## src/rtl/buffer_drain_ctrl_pkg.sv

```systemverilog
// Package: buffer_pkg
// Shared constants and types for the read side of the 12-entry counter
// buffer: capacity, drain period, level/timer widths and the drain FSM
// state encoding.
package buffer_pkg;

    localparam int DEPTH  = 12;
    localparam int PERIOD = 28;
    localparam int LW     = 4;
    localparam int TW     = 5;

    typedef enum logic [1:0] {
        IDLE,
        WAIT,
        OFFER
    } drain_state_t;

    typedef logic [LW-1:0] level_t;
    typedef logic [TW-1:0] timer_t;

endpackage

```

## src/rtl/buffer_drain_ctrl_if.sv

```systemverilog
// Interface: buffer_drain_ctrl_if
// Groups the producer write strobe and the downstream valid/ready handshake.
//   wr_en    : producer pushed one entry this cycle
//   rd_valid : an entry is offered to downstream
//   rd_ready : downstream accepts the offered entry
// The master modport is the drain controller; the slave modport is its
// environment (producer strobe plus downstream consumer).
interface buffer_drain_ctrl_if;

    logic wr_en;
    logic rd_valid;
    logic rd_ready;

    modport master (
        input  wr_en,
        input  rd_ready,
        output rd_valid
    );

    modport slave (
        output wr_en,
        output rd_ready,
        input  rd_valid
    );

endinterface

```

## src/rtl/buffer_drain_ctrl_timer.sv

```systemverilog
// Module: period_timer
// Wrap counter that runs while enable is high and holds otherwise.
// Counts 0..PERIOD-1; tick flags the last count of a period while enabled.
//   clk    : clock, posedge
//   reset  : synchronous, active-high
//   enable : count enable
//   timer  : current count
//   tick   : enable && timer == PERIOD-1 (combinational)
module period_timer #(
    parameter int PERIOD = 28,
    parameter int TW     = 5
) (
    input  logic          clk,
    input  logic          reset,
    input  logic          enable,
    output logic [TW-1:0] timer,
    output logic          tick
);

    localparam logic [TW-1:0] LAST = TW'(PERIOD - 1);

    assign tick = enable && (timer == LAST);

    always_ff @(posedge clk) begin
        if (reset) begin
            timer <= '0;
        end else if (enable) begin
            if (timer == LAST) begin
                timer <= '0;
            end else begin
                timer <= timer + 1'b1;
            end
        end
    end

endmodule

```

## src/rtl/buffer_drain_ctrl.sv

```systemverilog
// Module: buffer_drain_ctrl
// Consumer side of the counter buffer. Tracks occupancy from producer write
// strobes and drains one entry per timer period over a valid/ready handshake.
//   clk      : clock, posedge
//   reset    : synchronous, active-high, overrides every other input
//   enable   : gates the period timer and new read offers
//   bus      : wr_en / rd_valid / rd_ready (master modport)
//   level    : occupancy 0..DEPTH
//   timer    : drain period timer 0..PERIOD-1
//   full     : level == DEPTH
//   empty    : level == 0
//   overflow : sticky, a write was dropped because the buffer was full
module buffer_drain_ctrl
    import buffer_pkg::*;
#(
    parameter int DEPTH_P  = DEPTH,
    parameter int PERIOD_P = PERIOD
) (
    input  logic                       clk,
    input  logic                       reset,
    input  logic                       enable,
    buffer_drain_ctrl_if.master        bus,
    output level_t                     level,
    output timer_t                     timer,
    output logic                       full,
    output logic                       empty,
    output logic                       overflow
);

    localparam level_t FULL_LEVEL = LW'(DEPTH_P);

    drain_state_t state;
    drain_state_t state_next;
    level_t       level_next;
    logic         tick;
    logic         pop;
    logic         push;

    period_timer #(
        .PERIOD (PERIOD_P),
        .TW     (TW)
    ) u_timer (
        .clk    (clk),
        .reset  (reset),
        .enable (enable),
        .timer  (timer),
        .tick   (tick)
    );

    assign full  = (level == FULL_LEVEL);
    assign empty = (level == '0);

    // rd_valid comes straight from the state flop, so it is registered and
    // cannot be withdrawn until the FSM leaves OFFER on a pop.
    assign bus.rd_valid = (state == OFFER);

    assign pop  = bus.rd_valid && bus.rd_ready;
    // A pop in the same cycle frees the slot, so a write into a full buffer
    // is still accepted then.
    assign push = bus.wr_en && (!full || pop);

    always_comb begin
        level_next = level;
        if (push && !pop) begin
            level_next = level + 1'b1;
        end else if (pop && !push) begin
            level_next = level - 1'b1;
        end
    end

    always_ff @(posedge clk) begin
        if (reset) begin
            level    <= '0;
            overflow <= 1'b0;
        end else begin
            level <= level_next;
            if (bus.wr_en && full && !pop) begin
                overflow <= 1'b1;
            end
        end
    end

    always_ff @(posedge clk) begin
        if (reset) begin
            state <= IDLE;
        end else begin
            state <= state_next;
        end
    end

    // OFFER is only entered from WAIT with a non-empty buffer, and the
    // offered entry stays counted in level, so a pop can never underflow.
    always_comb begin
        state_next = state;
        case (state)
            IDLE: begin
                if (enable && !empty) begin
                    state_next = WAIT;
                end
            end
            WAIT: begin
                if (!enable || empty) begin
                    state_next = IDLE;
                end else if (tick) begin
                    state_next = OFFER;
                end
            end
            OFFER: begin
                if (pop) begin
                    if (enable && (level_next != '0)) begin
                        state_next = WAIT;
                    end else begin
                        state_next = IDLE;
                    end
                end
            end
            default: state_next = IDLE;
        endcase
    end

endmodule

```

## src/flat_wrapper.sv

```systemverilog
// flat-port wrapper written by rule: the top's interface ports become plain ports
module buffer_drain_ctrl_flat import buffer_pkg::*;
#(
    parameter int DEPTH_P  = DEPTH,
    parameter int PERIOD_P = PERIOD
)
  (clk, reset, enable, level, timer, full, empty, overflow, bus_wr_en, bus_rd_ready, bus_rd_valid);
  buffer_drain_ctrl_if bus_i ();
  input  logic clk;
  input  logic reset;
  input  logic enable;
  output level_t level;
  output timer_t timer;
  output logic full;
  output logic empty;
  output logic overflow;
  input wire logic [$bits(bus_i.wr_en)-1:0] bus_wr_en;
  input wire logic [$bits(bus_i.rd_ready)-1:0] bus_rd_ready;
  output wire logic [$bits(bus_i.rd_valid)-1:0] bus_rd_valid;
  assign bus_i.wr_en = bus_wr_en;
  assign bus_i.rd_ready = bus_rd_ready;
  assign bus_rd_valid = bus_i.rd_valid;
  buffer_drain_ctrl #(.DEPTH_P(DEPTH_P), .PERIOD_P(PERIOD_P)) u_core (.clk(clk), .reset(reset), .enable(enable), .bus(bus_i), .level(level), .timer(timer), .full(full), .empty(empty), .overflow(overflow));
endmodule
```

## config.mk

```make
export PLATFORM = ihp-sg13g2
export DESIGN_NAME = buffer_drain_ctrl_flat
export DESIGN_NICKNAME = d
export VERILOG_FILES = /design/src/rtl/buffer_drain_ctrl_pkg.sv /design/src/rtl/buffer_drain_ctrl_if.sv /design/src/rtl/buffer_drain_ctrl_timer.sv /design/src/rtl/buffer_drain_ctrl.sv /design/src/flat_wrapper.sv
export SDC_FILE = /design/constraint.sdc
export NUM_CORES = 1
export LEC_CHECK = 0
export BUFFER_PORTS_ARGS = -buffer_cell sg13g2_buf_2
export CORE_AREA = 22 22 85 88
export DETAILED_ROUTE_END_ITERATION = 16
export DIE_AREA = 0 0 107 110
export GPL_TIMING_DRIVEN = 1
export PLACE_DENSITY = 0.63
export SETUP_SLACK_MARGIN = 0.15
export SLEW_MARGIN = 10
export SYNTH_ARGS = -nofsm -noshare
export SYNTH_HDL_FRONTEND = slang
export SYNTH_SLANG_ARGS = --single-unit
```

## constraint.sdc

```tcl
create_clock -name clk -period 0.8 [get_ports clk]
set_input_delay 0.16 -clock clk [delete_from_list [all_inputs] [get_ports clk]]
set_output_delay 0.16 -clock clk [all_outputs]
set_load 0.01 [all_outputs]
```

# [Word-level counts from Yosys, hierarchy flattened]
# Cells that the tools add are included.
[totals] ff_bits=12 inputBits=5 output_inout_bits=13 elab_cells=43
[classes] addsub=3 eq_ne=7 muxes=9 reduce_logical=20
[ops] op="1-bit logical AND" n=9
[ops] op="2-bit 2-to-1 mux" n=4
[ops] op="4-bit 2-to-1 mux" n=2
[ops] op="2-bit one-hot mux with 3 select lines" n=1
[ops] op="5-bit by 1-bit adder with 5-bit output, second input constant" n=1
[ops] op="5-bit equality test, second input constant" n=1
[ops] op="1-bit logical NOT" n=5
[ops] op="5-bit 2-to-1 mux" n=1
[ops] op="4-bit by 1-bit adder with 4-bit output, second input constant" n=1
[ops] op="4-bit equality test, second input constant" n=1
[ops] op="4-bit logical NOT" n=1
[ops] op="4-bit nonzero test" n=1
[ops] op="4-bit by 1-bit subtractor with 4-bit output, second input constant" n=1
[ops] op="3-bit by 1-bit inequality test with 1-bit output, second input constant" n=1
[ops] op="3-bit AND reduction" n=1
[ops] op="2-bit by 1-bit equality test with 1-bit output, second input constant" n=1
[ops] op="2-bit equality test, second input constant" n=1
[ops] op="2-bit logical NOT" n=1
[ops] op="1-bit logical OR" n=2
[ops] op="2-bit by 1-bit inequality test with 1-bit output, second input constant" n=1
[ops] op="2-bit inequality test, second input constant" n=1
[ops] op="1-bit 2-to-1 mux" n=1

# [Longest topological paths before layout]
# Gate-level depths: netlist of run 1.
[depth] word_depth=13 ltp_mapped=5

# [Modules after synthesis]
# Synthesis of run 1 repeated with hierarchy kept, for this count alone.
[unflattened] cells_unflattened=77 area_unflattened_um2=1255.6
[modules_own_cells] mod="buffer_drain_ctrl" instances=1 cells_each=50 area_per_inst_um2=803.8 seq_area_each_um2=342.9
[modules_own_cells] mod="period_timer" instances=1 cells_each=27 area_per_inst_um2=451.8 seq_area_each_um2=244.9

# [Worst setup path after synthesis of run 1]
# Ideal clock, no wire load.
[synth_timing] path_kind="flip-flop to flip-flop" startpoint="register u_core.level[2]" endpoint="register u_core.level[0]" setup_ps=118 t_arrival_ps=799 path_slack_ps=-117 path_stages_with_launch=5 path_buffers=0 period_less_slack_ps=917 path_cell_list="dfrbpq_1 > nand2_1 > nor3_1 > o21ai_1 > mux2_1"
[synth_between] elab_chain_len=8 word_cells_on_any_way=9 classes_between="eq/ne: 1; mux: 2; reduce/logical: 6"
[synth_rtl] element="from (decl)" line_no="buffer_drain_ctrl.sv:23" source="output level_t level,"
[synth_rtl] element="from (signal assigned)" line_no="buffer_drain_ctrl.sv:76" source="level <= level_next;"
[synth_rtl] element="4-bit equality test (*)" line_no="buffer_drain_ctrl.sv:50" source="assign full = (level == FULL_LEVEL);"
[synth_rtl] element="via full" line_no="flat_wrapper.sv:14" source="output logic full;"
[synth_rtl] element="1-bit logical NOT (*)" line_no="buffer_drain_ctrl.sv:60" source="assign push = bus.wr_en && (!full || pop);"
[synth_rtl] element="1-bit logical OR (*)" line_no="buffer_drain_ctrl.sv:60"
[synth_rtl] element="1-bit logical AND (*)" line_no="buffer_drain_ctrl.sv:60"
[synth_rtl] element="1-bit logical NOT" line_no="buffer_drain_ctrl.sv:66" source="end else if (pop && !push) begin"
[synth_rtl] element="1-bit logical AND" line_no="buffer_drain_ctrl.sv:66"
[synth_rtl] element="4-bit 2-to-1 mux" line_no="buffer_drain_ctrl.sv:66"
[synth_rtl] element="4-bit 2-to-1 mux (*)" line_no="buffer_drain_ctrl.sv:64" source="if (push && !pop) begin"
# Mark *: on every way through the listed nets, which the timed path passes. The rest lies on a longest branch.
# A chain may end at the register's enable or synchronous reset.

# [Final worst setup path of run 1]
[layout_timing] startpoint="register u_core.level[2]" endpoint="output port empty"
[layout_between] elab_chain_len=1
[layout_rtl] element="4-bit logical NOT" line_no="buffer_drain_ctrl.sv:51" source="assign empty = (level == '0);"
[layout_rtl] element="to (decl)" line_no="flat_wrapper.sv:15" source="output logic empty;"
# No other way between the ends.

==> results_dict.tcl, run 1 <==
set metrics [dict create \
    grt_overflow 0 \
    final_layout_size_suffix_gt1_frac 0.442 \
    hold_viol_final 0 \
    drt_iter0_markers 51 \
    layoutNonFillerInstCount 165 \
    grt_use_total 0.0424 \
    netlist.area_leader.share 0.422 \
    slowest_stage "dfrbpq_2" \
    root_buffer "buf_2" \
    outcome "finished with violations" \
    max_freq_ghz 1.07 \
    drv_slew 0 \
    min_path_type "input pin to flop" \
    grt_max_degree 9 \
    drt-metal2-wl_um 2110 \
    violations "negative setup slack" \
    yosysSeqAreaShare 0.422 \
    die_w_um 107 \
    synthCells 90 \
    path_clk_slew_ps 70 \
    worst_pin_slew_ps 156 \
    use_metal2 0.116 \
    rows 17 \
    postSynthAreaPerCell_um2 15.5 \
    final_cell_mix "24 x buf_1, 22 x buf_8, 21 x buf_2" \
    period_share 1.16 \
    wl_metal4_um 115 \
    ys_ff_latch 12 \
    rsz0062_at_grt "yes" \
    grt.busiest_layer "Metal2" \
    port_buffers 17 \
    antenna_left 0 \
    min_from "reset" \
    synth_cell_types 32 \
    global_route.usage.metal3 0.0583 \
    p_per_area_nw_per_um2 553 \
    cts_tree "built" \
    place_inst 141 \
    taps 0 \
    coreArea_um2 4040 \
    vias 895 \
    max_stage_delay_ps 210 \
    max-cap-violations 0 \
    grt_use_metal4 0.00245 \
    synth_area_um2 1390 \
    reg2reg_to "u_core.level[3]" \
    grt_pass1_wl_um 5340 \
    timing.hold.ws_ps 171 \
    cp-end-kind "output port" \
    drt_pass1_iterations 4 \
    metal3_wirelength_um 1430 \
    hpwl_um 2230 \
    reg2reg_depth 7 \
    r2r-start "u_core.level[2]" \
    finClkSkew_ps 6.51 \
    grt_pass1_vias 841 \
    worstPathMaxFanout 2 \
    max_slew_margin 0.938 \
    htreeDepth 1 \
    die-area_um2 11800 \
    min_path_cells 2 \
    drv_fanout 0 \
    required_ps 640 \
    clock_latency_ps 180 \
    cts_num_sinks 12 \
    mostFrequentLayoutCell "buf_1" \
    fin_crit_ps 932 \
    leakage_nw 124 \
    post_drt_via_cell_ratio 5.42 \
    antenna-diode-count 0 \
    layout_setup_ws_ps -132 \
    crit_chain "buf_4 -> nor4_2 -> buf_2" \
    post-route-drc-count 0 \
    hold-path-endpoint "u_core.overflow" \
    synth_top_cell_by_area "dfrbpq_1" \
    cts_buffer_depth 2 \
    io_pins 18 \
    post_drt_wl_per_cell_um 22.1 \
    startpoint_type "flop" \
    critPathArrivalTime_ps 770 \
    setup_viol 10 \
    final_nets 171 \
    synthTopCellsByArea "dfrbpq_1 42%, o21ai_1 5.2%, nand2_1 4.2%" \
    antenna_found_initial 0 \
    die_h_um 110 \
    gp_congestion 0.509 \
    wirelength_um 3650 \
    ys.warnings.count 1 \
    areaGrowthSynthToFinish_pct 72.6 \
    worst-r2r-setup-slack_ps -130 \
    numCtsBuffers 3 \
    path_class "flop to output port" \
    initial_utilization 0.344 \
    max-vdd-ir-drop_v 0.00351 \
]
-- sequential cells by signal (all words and copies together) (netlist names) --
register,flops
u_core.u_timer.timer,5
u_core.state,2
u_core.overflow,1
u_core.level,4
-- cell type report --
class                           count  area, um^2
Clock buffer                        4        34.5
Multi-Input combinational cell     68         771
Timing Repair Buffer               65         878
Fill cell                         225        1640
Sequential cell                    12         608
Inverter                            4        23.6
Tie cell                           12        87.1
-- critical path, delay by kind of cell, from the launching register on --
kind                   cells  cell delay, ps
buffers and inverters      2             210
flip-flops                 1             210
AND/OR/NAND/NOR            1             180
-- how the worst max path moves through the flow --
stage,startpoint,to,slack [ps],depth (start not counted)
2_1_floorplan,u_core.state[0],u_core.level[0],-60,5
3_3_place_gp,bus_rd_ready,u_core.level[0],-120,6
3_5_place_dp,bus_rd_ready,u_core.level[0],-150,6
4_1_cts,u_core.level[0],empty,-130,3
5_1_grt,u_core.level[2],empty,-200,3
6_report,u_core.level[2],empty,-130,3
-- per-layer routing --
metal | part of all wire | up-vias
Metal5 | 0 | -
Metal3 | 0.39 | 21
Metal1 | - | 467
Metal2 | 0.58 | 407
Metal4 | 0.031 | 0
-- power breakdown --
part | total (mW) | switching [mW] | internal, mW
clock | 0.219 | 0.130 | 0.0892
sequential | 0.854 | 0.0143 | 0.840
combinational | 0.255 | 0.110 | 0.144
total | 1.33 | 0.254 | 1.07
-- Yosys cell counts --
cell      number
buf_8          2
buf_4          1
dfrbpq_1      12
xnor2_1        2
buf_2          1
a22oi_1        1
nor4_2         1
nand3_1        4
buf_1          1
and4_1         1
o21ai_1        8
nor3_1         4
xor2_1         1
nand3b_1       1
mux2_1         2
tiehi          1
inv_1          4
nor4_1         4
nand2_1        8
mux2_2         1
nand2b_1       3
a21oi_1        5
or4_1          2
a21oi_2        1
nor2_1         7
and3_1         1
nand4_1        3
nor2b_1        4
or2_1          1
a21o_1         1
or2_2          1
and2_1         1
-- per-stage QoR --
stage	TNS [ps]	cell area, um^2	total power, mW	utilization	setup WS (ps)
4_1_cts	-955	2230	1.31	0.552	-127
3_5_place_dp	-630	1840	1.04	0.456	-147
2_1_floorplan	-138	1490	0.966	-	-59.4
5_1_grt	-1700	2400	1.38	0.595	-201
6_report	-1080	2400	1.33	0.595	-132
3_3_place_gp	-512	1840	1.03	0.456	-124
-- cells by family (layout without fill, tap and decap cells) --
kind of cell    Yosys count  in the layout  synth area share
mux                       3              3            0.0404
buf+inv                   9             73            0.0717
simple gates             46             46             0.317
other cells               1             12           0.00522
xor+xnor                  3              3            0.0313
compound gates           16             16             0.112
flops                    12             12             0.422
-- repair_timing --
action	4_1_cts	5_1_grt
setup buffers	17	3
resized for setup	29	21
hold buffers	0	0
setup endpoints to repair	23	24
pin swaps	14	10
Note: power is estimated with default switching activity, not from simulation.
==> inputs of run 2 (changes only) <==
--- a/config.mk
+++ b/config.mk
@@ -10,9 +10,10 @@
 export DETAILED_ROUTE_END_ITERATION = 16
 export DIE_AREA = 0 0 107 110
 export GPL_TIMING_DRIVEN = 1
-export PLACE_DENSITY = 0.63
+export PLACE_DENSITY = 0.59
 export SETUP_SLACK_MARGIN = 0.15
 export SLEW_MARGIN = 10
 export SYNTH_ARGS = -nofsm -noshare
 export SYNTH_HDL_FRONTEND = slang
+export SYNTH_HIERARCHICAL = 1
 export SYNTH_SLANG_ARGS = --single-unit
==> results_dict.tcl, run 2 <==
set metrics [dict create \
    violations "negative setup slack" \
    drv_slew 0 \
    post_drt_wl_per_cell_um 21.4 \
    grt_pass1_vias 740 \
    p_seq_frac 0.651 \
    worstPathMaxFanout 2 \
    max_stage_delay_ps 200 \
    coreArea_um2 4040 \
    r2r-start "u_core/u_timer/timer[0]" \
    post-route-drc-count 0 \
    synthXorXnorAreaFrac 0.0462 \
    startpoint_type "flop" \
    place_inst 124 \
    ys_ff_latch 12 \
    cts_buffer_depth 2 \
    period_share 1.20 \
    final_layout_size_suffix_gt1_frac 0.438 \
    worst_pin_slew_ps 164 \
    cp-end-kind "flop" \
    post_drt_via_cell_ratio 5.08 \
    final_nets 160 \
    ys.warnings.count 5 \
    root_buffer "buf_2" \
    hold_viol_final 0 \
    path_class "flop to flop" \
    synth_compound_area_frac 0.0867 \
    numCtsBuffers 3 \
    synth_cell_types 27 \
    max-cap-violations 0 \
    synth.most_common_cell "dfrbpq_1" \
    synth_comb_area_leader "simple AND/OR/NAND/NOR gates" \
    cts_num_sinks 12 \
    taps 0 \
    outcome "finished with violations" \
    wirelength_um 3270 \
    layout_setup_ws_ps -159 \
    design_area_um2 2250 \
    largest-register "u_core/u_timer/timer" \
    power_switching_uw 241 \
    netlist.area_leader.share 0.468 \
    largest_reg_flops 5 \
    pre_cts_slack_ps -192 \
    leakage_nw 132 \
    fin_setup_tns_ps -1220 \
    synth_flop_cell "dfrbpq_1" \
    synthCells 77 \
    cpMostUsedCell "nand4_1" \
    die-area_um2 11800 \
    io_pins 18 \
    switching_share 0.186 \
    initial_utilization 0.311 \
    critPathArrivalTime_ps 1020 \
    mostFrequentLayoutCell "buf_1" \
    grt_use_total 0.0368 \
    drt_pass1_iterations 5 \
    crit_chain "nand4_1 -> nor3_2 -> nand4_1 -> o21ai_1 -> nor2b_1" \
    min_path_type "input pin to flop" \
    grt_pass1_wl_um 4680 \
    multi_input_area_um2 671 \
    clock_latency_ps 170 \
    die_w_um 107 \
    antenna-diode-count 0 \
    p_int_mw 1.06 \
    path_clk_slew_ps 80 \
    drt_iter0_markers 31 \
    grt_overflow 0 \
    n_fill_cell 223 \
    die_h_um 110 \
    max-vdd-ir-drop_v 0.00339 \
    min_from "bus_rd_ready" \
    layoutNonFillerInstCount 153 \
    p_per_area_nw_per_um2 577 \
    synthTopCellsByArea "dfrbpq_1 47%, nor2_1 5.2%, a21oi_1 5.1%" \
    final_util 0.556 \
    synth_top_cell_by_area "dfrbpq_1" \
    seqCellArea_um2 606 \
    port_buffers 17 \
    gp_congestion 0.453 \
    cts_tree "built" \
    postSynthAreaPerCell_um2 16.3 \
    rows 17 \
    hpwl_um 2040 \
    combPwrFrac 0.186 \
    clkPwrFrac 0.163 \
    synthTopCellsByCount "12 x dfrbpq_1, 9 x nor2_1, 7 x a21oi_1" \
    finClkSkew_ps 0.460 \
    slowest_stage "dfrbpq_2" \
    synth_area_um2 1260 \
    rsz0062_at_grt "yes" \
    synth.area.mux_share 0.0607 \
    antenna_found_initial 0 \
    required_ps 860 \
    grt_max_degree 9 \
    max_slew_margin 0.935 \
    placed_area_um2 1680 \
    drv_fanout 0 \
    htreeDepth 1 \
    fin_crit_ps 959 \
    hold_buffers 0 \
    final_cell_mix "24 x buf_1, 23 x buf_2, 20 x buf_8" \
    yosysSeqAreaShare 0.468 \
    vias 777 \
    areaGrowthSynthToFinish_pct 78.9 \
    top_regs "u_core/u_timer/timer: 5 flops, u_core/level: 4 flops, u_core/state: 2 flops" \
    critical_path.startpoint "u_core/u_timer/timer[0]" \
    synth-simple-area-share 0.295 \
    setup_viol 15 \
    antenna_left 0 \
    max_freq_ghz 1.04 \
]
[run 2: cells by family after synthesis]
| family | Yosys count |
|---|---|
| multiplexers | 4 |
| XOR/XNOR | 4 |
| AO/OA/AOI/OAI | 11 |
| other | 2 |
| AND/OR/NAND/NOR | 40 |
| flip-flops | 12 |
| buffers and inverters | 4 |
[run 2: power groups by stage]
stage	registers (mW)	logic, mW	clock network (mW)
6_report	0.844	0.241	0.212
4_1_cts	0.843	0.198	0.215
2_1_floorplan	0.869	0.0657	0
3_5_place_dp	0.863	0.136	0
5_1_grt	0.842	0.258	0.240
3_3_place_gp	0.862	0.134	0
[run 2: per-stage QoR]
step                hold slack [ps]  total power, mW
floorplan                       213            0.934
global placement                269            0.997
detailed placement              272            0.999
CTS                             246             1.26
global route                    257             1.34
finish                          251             1.30
[run 2: path summary, 6_finish.rpt]
check                    end  slack [ps]  cells after the start
min reg2reg  u_core/overflow         300                      2
max          u_core/state[1]        -160                      5
max reg2reg  u_core/state[1]        -160                      5
min          u_core/state[1]         250                      4
[run 2: worst max-delay path: cells and delay by family, from the launching register on]
kind	cells	cell delay, ps
and+or+nand+nor	4	540
DFF	1	200
AOI/OAI and AO/OA	1	110
[run 2: layout make-up]
type,count,share of cell area
clock buffers,3,0.0121
inverters,2,0.00565
multi-input cells,59,0.299
flip-flops and latches,12,0.270
tie cells,12,0.0388
repair buffers,65,0.375
[run 2: metal layers]
layer | track usage | wire, um
Metal2 | 0.114 | 2210
Metal5 | 0 | 0
Metal4 | 0 | 58
Metal3 | 0.0417 | 1000
[run 2: timing repair]
action                                  4_1_cts  5_1_grt
setup buffers                                16       10
endpoints found under the setup margin       23       24
resized for setup                            31       15
pin swaps                                     7        4
